<file path="src/rtl/gpu_mem_pkg.sv">
// Shared types and constants for the GPU memory-port arbiter.
// Holds the FSM state encoding, default bus widths and the grant-index width helper.
package gpu_mem_pkg;

  localparam int unsigned DEF_ADDR_W = 8;
  localparam int unsigned DEF_DATA_W = 8;

  typedef enum logic [1:0] {
    IDLE  = 2'd0,
    ISSUE = 2'd1,
    WAIT  = 2'd2,
    RESP  = 2'd3
  } state_e;

  // Ceiling log2, never below 1 so a 2-entry index still has a bit.
  function automatic int unsigned idx_width(input int unsigned n);
    int unsigned w;
    w = 1;
    while ((32'd1 << w) < n) begin
      w = w + 1;
    end
    return w;
  endfunction

endpackage

</file>
<file path="src/rtl/gpu_rr_arbiter.sv">
// Combinational rotating-priority pick: searches ptr+1, ptr+2, ... modulo N
// and returns the first requester as a one-hot grant plus its index.
module gpu_rr_arbiter
  import gpu_mem_pkg::*;
#(
  parameter int unsigned N     = 4,
  parameter int unsigned IDX_W = idx_width(N)
) (
  input  logic [N-1:0]     req,
  input  logic [IDX_W-1:0] ptr,
  output logic [N-1:0]     gnt_c,
  output logic [IDX_W-1:0] idx_c,
  output logic             any_c
);

  int unsigned      pos;
  logic [IDX_W-1:0] pos_i;

  always_comb begin
    gnt_c = '0;
    idx_c = '0;
    any_c = 1'b0;
    pos   = 0;
    pos_i = '0;
    for (int unsigned k = 1; k <= N; k++) begin
      pos   = (32'(ptr) + k) % N;
      pos_i = IDX_W'(pos);
      if (!any_c && req[pos_i]) begin
        any_c        = 1'b1;
        gnt_c[pos_i] = 1'b1;
        idx_c        = pos_i;
      end
    end
  end

endmodule

</file>
<file path="src/rtl/gpu_mem_arbiter.sv">
// Shares one memory port among NUM_THREADS decode units, one transaction at a time,
// picking requesters round-robin and returning each response to its winning thread.
module gpu_mem_arbiter
  import gpu_mem_pkg::*;
#(
  parameter int unsigned NUM_THREADS = 4,
  parameter int unsigned ADDR_W      = DEF_ADDR_W,
  parameter int unsigned DATA_W      = DEF_DATA_W
) (
  input  logic                          clk,
  input  logic                          reset,
  input  logic [NUM_THREADS-1:0]        req_valid,
  input  logic [NUM_THREADS-1:0]        req_we,
  input  logic [NUM_THREADS*ADDR_W-1:0] req_addr,
  input  logic [NUM_THREADS*DATA_W-1:0] req_wdata,
  output logic [NUM_THREADS-1:0]        req_ready,
  output logic [NUM_THREADS-1:0]        rsp_valid,
  output logic [DATA_W-1:0]             rsp_rdata,
  output logic                          mem_req_valid,
  input  logic                          mem_req_ready,
  output logic                          mem_we,
  output logic [ADDR_W-1:0]             mem_addr,
  output logic [DATA_W-1:0]             mem_wdata,
  input  logic                          mem_rsp_valid,
  input  logic [DATA_W-1:0]             mem_rsp_rdata,
  output logic                          busy
);

  localparam int unsigned IDX_W = idx_width(NUM_THREADS);

  state_e              state_q, state_d;
  logic [IDX_W-1:0]    rr_ptr_q, rr_ptr_d;
  logic [IDX_W-1:0]    grant_q, grant_d;
  logic                we_q, we_d;
  logic [ADDR_W-1:0]   addr_q, addr_d;
  logic [DATA_W-1:0]   wdata_q, wdata_d;
  logic [DATA_W-1:0]   rsp_rdata_q, rsp_rdata_d;

  logic [NUM_THREADS-1:0] arb_gnt;
  logic [IDX_W-1:0]       arb_idx;
  logic                   arb_any;

  gpu_rr_arbiter #(
    .N     (NUM_THREADS),
    .IDX_W (IDX_W)
  ) u_rr (
    .req   (req_valid),
    .ptr   (rr_ptr_q),
    .gnt_c (arb_gnt),
    .idx_c (arb_idx),
    .any_c (arb_any)
  );

  always_ff @(posedge clk or posedge reset) begin
    if (reset) begin
      state_q <= IDLE;
    end else begin
      state_q <= state_d;
    end
  end

  // rr_ptr resets to the last thread so thread 0 is searched first.
  always_ff @(posedge clk or posedge reset) begin
    if (reset) begin
      rr_ptr_q    <= IDX_W'(NUM_THREADS - 1);
      grant_q     <= '0;
      we_q        <= 1'b0;
      addr_q      <= '0;
      wdata_q     <= '0;
      rsp_rdata_q <= '0;
    end else begin
      rr_ptr_q    <= rr_ptr_d;
      grant_q     <= grant_d;
      we_q        <= we_d;
      addr_q      <= addr_d;
      wdata_q     <= wdata_d;
      rsp_rdata_q <= rsp_rdata_d;
    end
  end

  always_comb begin
    state_d = state_q;
    unique case (state_q)
      IDLE:    if (arb_any)       state_d = ISSUE;
      ISSUE:   if (mem_req_ready) state_d = WAIT;
      WAIT:    if (mem_rsp_valid) state_d = RESP;
      RESP:                       state_d = IDLE;
      default:                    state_d = IDLE;
    endcase
  end

  // Latch the winner's request on accept; capture read data only while waiting.
  always_comb begin
    rr_ptr_d    = rr_ptr_q;
    grant_d     = grant_q;
    we_d        = we_q;
    addr_d      = addr_q;
    wdata_d     = wdata_q;
    rsp_rdata_d = rsp_rdata_q;
    if (state_q == IDLE && arb_any) begin
      grant_d = arb_idx;
      for (int unsigned i = 0; i < NUM_THREADS; i++) begin
        if (arb_gnt[i]) begin
          we_d    = req_we[i];
          addr_d  = req_addr[i*ADDR_W +: ADDR_W];
          wdata_d = req_wdata[i*DATA_W +: DATA_W];
        end
      end
    end
    if (state_q == WAIT && mem_rsp_valid) begin
      rsp_rdata_d = mem_rsp_rdata;
    end
    if (state_q == RESP) begin
      rr_ptr_d = grant_q;
    end
  end

  // req_ready is gated by reset so no accept is offered while the block is held in reset.
  always_comb begin
    req_ready     = '0;
    rsp_valid     = '0;
    mem_req_valid = 1'b0;
    unique case (state_q)
      IDLE:  if (!reset) req_ready = arb_gnt;
      ISSUE: mem_req_valid = 1'b1;
      RESP: begin
        for (int unsigned i = 0; i < NUM_THREADS; i++) begin
          rsp_valid[i] = (grant_q == IDX_W'(i));
        end
      end
      default: ;
    endcase
  end

  assign busy      = (state_q != IDLE);
  assign mem_we    = we_q;
  assign mem_addr  = addr_q;
  assign mem_wdata = wdata_q;
  assign rsp_rdata = rsp_rdata_q;

endmodule

</file>
<file path="config.mk">
export PLATFORM = ihp-sg13g2
export DESIGN_NAME = gpu_mem_arbiter
export DESIGN_NICKNAME = d
export VERILOG_FILES = /design/src/rtl/gpu_mem_pkg.sv /design/src/rtl/gpu_rr_arbiter.sv /design/src/rtl/gpu_mem_arbiter.sv
export SDC_FILE = /design/constraint.sdc
export NUM_CORES = 1
export LEC_CHECK = 0
export ABC_AREA = 1
export BUFFER_PORTS_ARGS = -buffer_cell sg13g2_buf_2
export CAP_MARGIN = 25
export CORE_MARGIN = 35
export CORE_UTILIZATION = 51
export CTS_BUF_LIST = sg13g2_buf_4
export CTS_CLUSTER_SIZE = 8
export DETAILED_ROUTE_END_ITERATION = 10
export GPL_TIMING_DRIVEN = 0
export PLACE_DENSITY = 0.95
export SLEW_MARGIN = 10
export SYNTH_ARGS = -nofsm -noshare
export SYNTH_HDL_FRONTEND = slang
export SYNTH_HIERARCHICAL = 1
export SYNTH_SLANG_ARGS = --single-unit
export TNS_END_PERCENT = 50
</file>
<file path="constraint.sdc">
create_clock -name clk -period 1.78 [get_ports clk]
set_input_delay 0.089 -clock clk [delete_from_list [all_inputs] [get_ports clk]]
set_output_delay 0.089 -clock clk [all_outputs]
set_load 0.01 [all_outputs]
</file>
; ---- Word level (Yosys, flattened, before mapping)
; Index checks and enable logic that the tools add are counted.
[classes]
magnitude_cmp = 8
n_eq_ne = 9
n_reduce_logical = 18
n_bitwise = 3
n_mux = 48
n_addsub = 4
[ops]
columns = op, n
row1 = 8-bit 2-to-1 mux, 8
row2 = 4-bit 2-to-1 mux, 7
row3 = 1-bit 2-to-1 mux, 17
row4 = 2-bit 2-to-1 mux, 7
row5 = "2-bit by 3-bit less-than comparator with 1-bit output, second input constant", 4
row6 = 4-bit bitwise OR, 3
row7 = 1-bit logical AND, 9
row8 = 1-bit binary-select mux with 2-bit select, 4
row9 = 1-bit demux with 2-bit select, 4
row10 = "2-bit equality test, second input constant", 4
row11 = "2-bit by 1-bit >= comparator with 1-bit output, second input constant", 4
row12 = 2-bit one-hot mux with 4 select lines, 1
row13 = "2-bit != test, second input constant", 3
row14 = "2-bit by 1-bit adder with 2-bit output, second input constant", 2
row15 = "2-bit adder, second input constant", 2
row16 = "2-bit by 1-bit equality test with 1-bit output, second input constant", 2
row17 = 2-bit logical NOT, 2
row18 = 4-bit nonzero test, 1
row19 = 1-bit logical NOT, 3
row20 = 3-bit AND reduction, 1
row21 = 2-bit AND reduction, 1
row22 = 2-bit nonzero test, 1
[totals]
input_bits = 84
reg_bits = 31

; ---- Logic depth before layout (Yosys ltp)
[logic_depth]
depth_word = 17
ltp_mapped = 20
depth_no_buf = 18

; ---- By module
; The synthesis kept the hierarchy.
[by_module_without_submodules]
columns = mod, n_inst, cells_per_inst, area_per_inst_um2
row1 = gpu_mem_arbiter, 1, 297, 3761.2
row2 = gpu_rr_arbiter, 1, 82, 658.6

; ---- Worst setup path after synthesis
; No wires, ideal clock.
[synth_timing]
path_type = register to register
start = register rr_ptr_q[0]
end = register addr_q[0], in the netlist mem_addr[0]
stages_incl_launch_ff = 17
setup_ns = 0.116
required_ns = 1.664
arrival_ns = 1.430
synth_period_minus_slack_ns = 1.546
setup_slack_ns = 0.234
path_cell_list = dfrbpq_1 inv_1 buf_8 xnor2_1 nand2_1 nand2_2 nor3_1 nor2b_1 nand3_1 buf_8 nor2_2 nand2_1 nand2b_2 buf_8 buf_8 nand2_1 nand2_1
[synth_lines]
columns = element, line
row1 = "start, declared", gpu_mem_arbiter.sv:32  ; logic [IDX_W-1:0] rr_ptr_q, rr_ptr_d;
row2 = "start signal, assigned", gpu_mem_arbiter.sv:65  ; rr_ptr_q <= IDX_W'(NUM_THREADS - 1);
row3 = "start signal, assigned", gpu_mem_arbiter.sv:72  ; rr_ptr_q <= rr_ptr_d;
row4 = branches (longest 12 deep; another with 2-bit by 3-bit less-than comparator with 1-bit output), n/a
row5 = 4-bit 2-to-1 mux (*), gpu_rr_arbiter.sv:28  ; if (!any_c && req[pos_i]) begin
row6 = named net arb_gnt[3], gpu_mem_arbiter.sv:39  ; logic [NUM_THREADS-1:0] arb_gnt;
row7 = 4-bit nonzero test (no line), n/a
row8 = 2-bit AND reduction (no line), n/a
row9 = "end signal, assigned", gpu_mem_arbiter.sv:75  ; addr_q <= addr_d;
row10 = "end, declared", gpu_mem_arbiter.sv:35  ; logic [ADDR_W-1:0] addr_q, addr_d;
; Mark *: on every way through the listed nets, which the timed path passes. The select of a mux whose other input is x is not followed.
; A chain may end at the register's enable or synchronous reset.

; ---- Final worst setup path
[layout_timing]
start = register rr_ptr_q[0]
end = register addr_q[2], in the netlist mem_addr[2]
; The elaborated chain is that of the path after synthesis.

==> results_dict.tcl <==
set metrics [dict create \
    final_common_cell "nand2_1" \
    grt_pass1_wl_mm 23.2 \
    status "finished with violations" \
    rrSetupSlack_ns -0.20 \
    hold_path_class "primary input to flop" \
    finalHoldViolCount 0 \
    wl_per_cell_microns 34.4 \
    finish.utilization_pct 88.8 \
    ant_nets 0 \
    insertion_delay_ns 0.22 \
    violations "negative setup slack" \
    setup_ws_ns -0.202 \
    clk_pin_slew_worst_paths_ns 0.04 \
    initialDrtViolationCount 492 \
    yosysSeqAreaShare_pct 34.4 \
    wirelength_mm 20.2 \
    crit_path_max_incr_delay_ns 0.21 \
    critPathMaxFanout 8 \
    synth_area_sq_um 4420 \
    fin_crit_sh_pct 111 \
    dieArea_sq_um 26600 \
    netlist.area_leader.share_pct 34.4 \
    viasPerCell 6.40 \
    drive_above_1_share_pct 48.0 \
    grt_overflow 0 \
    synth_largest_area_cell "dfrbpq_1" \
    synth_fp_nets 463 \
    clock_skew_ns 0.00762 \
    port_buffers 118 \
    crit_family "simple AND/OR/NAND/NOR gates" \
    syn2layout_area_growth_pct 61.8 \
    n_tap_cell 0 \
    ys_types 24 \
    drc_errors 0 \
    place_inst 518 \
    setup_viol 20 \
    rsz0062_at_grt "true" \
    die_x_microns 163 \
    required_ns 1.88 \
    vias 3757 \
    endpoint_kind "flop" \
    worstMarginPinSlew_ns 0.272 \
    cp_data_arrival_time_ns 2.09 \
    crit_path_frequent_cell "nand2_2" \
    fin_cells 587 \
    fmax_mhz 505 \
    maxCapViolations 0 \
    first_global_vias 3106 \
    start_kind "flop" \
    hold_buffers 0 \
    initial_core_util_pct 54.9 \
    num_io_pins 119 \
    routabilityCongestion 0.578 \
    firstDrtPassIters 5 \
    yosysWarnings 4 \
    yosys-top-cells-area "dfrbpq_1, nand2_1, nor2b_1, mux2_1, nand2_2" \
    die_y_microns 163 \
    cts_root_buffer "buf_4" \
    rows 23 \
    critPathSlowestCell "dfrbpq_2" \
    cts_made_buffers 9 \
    cts_tree "built" \
    period_needed_ns 1.98 \
    antenna_found_initial 0 \
    design_area_sq_um 7150 \
    htree_levels 3 \
    final_max_slew_viol_count 0 \
    placed_cell_area_sq_um 5640 \
    cts_sinks 31 \
    crit_chain "inv_4 > buf_8 > buf_16 > nand2_1 > nand2_2 > nor2_2 > nor2_2 > nand2_2 > buf_1 > inv_1 > nand2_1 > nand3_1 > buf_8 > buf_16 > nor2_2 > buf_8 > nand2_2 > nand2b_2 > buf_8 > buf_16 > nand2_2 > nand2_2" \
    num_antenna_cells 0 \
    drv_fanout 0 \
    synth_area_per_cell_sq_um 11.7 \
    synthCells 379 \
    final_cell_mix "nand2_1, buf_2, nand2_2" \
    globalRouteTotalUtil_pct 8.07 \
    dp_hpwl_mm 11.8 \
    grt_max_degree 9 \
    worst-path-buf-inv 10 \
    coreArea_sq_um 8050 \
    timing.hold.ws_ns 0.0688 \
    maxSlewHeadroom_pct 89.2 \
    ys_ff_latch 31 \
    cts_max_path_buffers 2 \
    critical_path_class "flop to flop" \
    nets 672 \
]
## synth_stat cells
cell and instances:
buf_8 5, xnor2_1 1, nor2b_1 37, nand3_1 4, inv_2 2, a22oi_1 3, nor2_1 19, o21ai_1 2
mux2_1 8, a21oi_1 6, dfrbpq_1 31, nor3_1 8, inv_1 18, buf_1 4, a21oi_2 1, nand2_1 201
nor2_2 5, nand3b_1 1, buf_4 1, nand2b_1 1, nand2_2 13, buf_2 4, and3_1 3, nand2b_2 1
## layer usage
layer / global-route usage [%] / routed length, microns / up-vias
Metal2: 21.2 / 9430 / 1748
Metal5: 0 / 36 / -
Metal1: - / - / 1598
Metal3: 12.0 / 8090 / 401
Metal4: 0.151 / 2660 / 10
## final timing paths
| kind | startpoint | to | cells after the start |
|---|---|---|---|
| worst max-delay path | rr_ptr_q[0] | mem_addr[2] | 22 |
| worst min-delay path | mem_rsp_rdata[2] | rsp_rdata[2] | 2 |
| worst max register to register | rr_ptr_q[0] | mem_addr[2] | 22 |
| worst min register to register | mem_wdata[1] | mem_wdata[1] | 2 |
| max in group asynchronous | reset | rsp_rdata[0] | 5 |
| min in group asynchronous | reset | rsp_rdata[6] | 4 |
## sequential cells by signal (all words and copies together), names as in the netlist
| register | count |
|---|---|
| mem_addr | 8 |
| rr_ptr_q | 2 |
| grant_q | 2 |
| mem_wdata | 8 |
| state_q | 2 |
| rsp_rdata | 8 |
| mem_we | 1 |
## area by class of cell
cell class | instances | area [sq um]
inverters | 20 | 142
fillers | 234 | 904
flip-flops and latches | 31 | 1520
repair buffers | 201 | 2140
clock buffers | 9 | 131
plain buffers | 11 | 254
multi-input cells | 314 | 2960
clock inverters | 1 | 5.44
## logic make-up after synthesis
| family | after synthesis | share of synthesized area, % |
|---|---|---|
| mux | 8 | 3.28 |
| simple gates | 293 | 52.3 |
| flops | 31 | 34.4 |
| buf+inv | 34 | 7.02 |
| xor+xnor | 1 | 0.328 |
| compound gates | 12 | 2.71 |
## through the flow
step / TNS, ns / setup slack (ns)
after detailed placement: -10.84 / -0.718
after global placement: -0.0180 / -0.00570
final: -3.31 / -0.202
after global routing: -5.04 / -0.284
after floorplan: 0 / 0.234
after CTS: -0.00189 / -0.00183
## timing repair
| action | 4_1_cts | 5_1_grt |
|---|---|---|
| setup buffers | 46 | 31 |
| endpoints found under the setup margin | 20 | 21 |
| gates cloned | 0 | 0 |
| gates resized for setup | 74 | 105 |
| pin swaps | 18 | 33 |
Power is left out: the tool's default activity adds up to more than one toggle a clock period on the data nets, which glitch-free logic cannot reach.
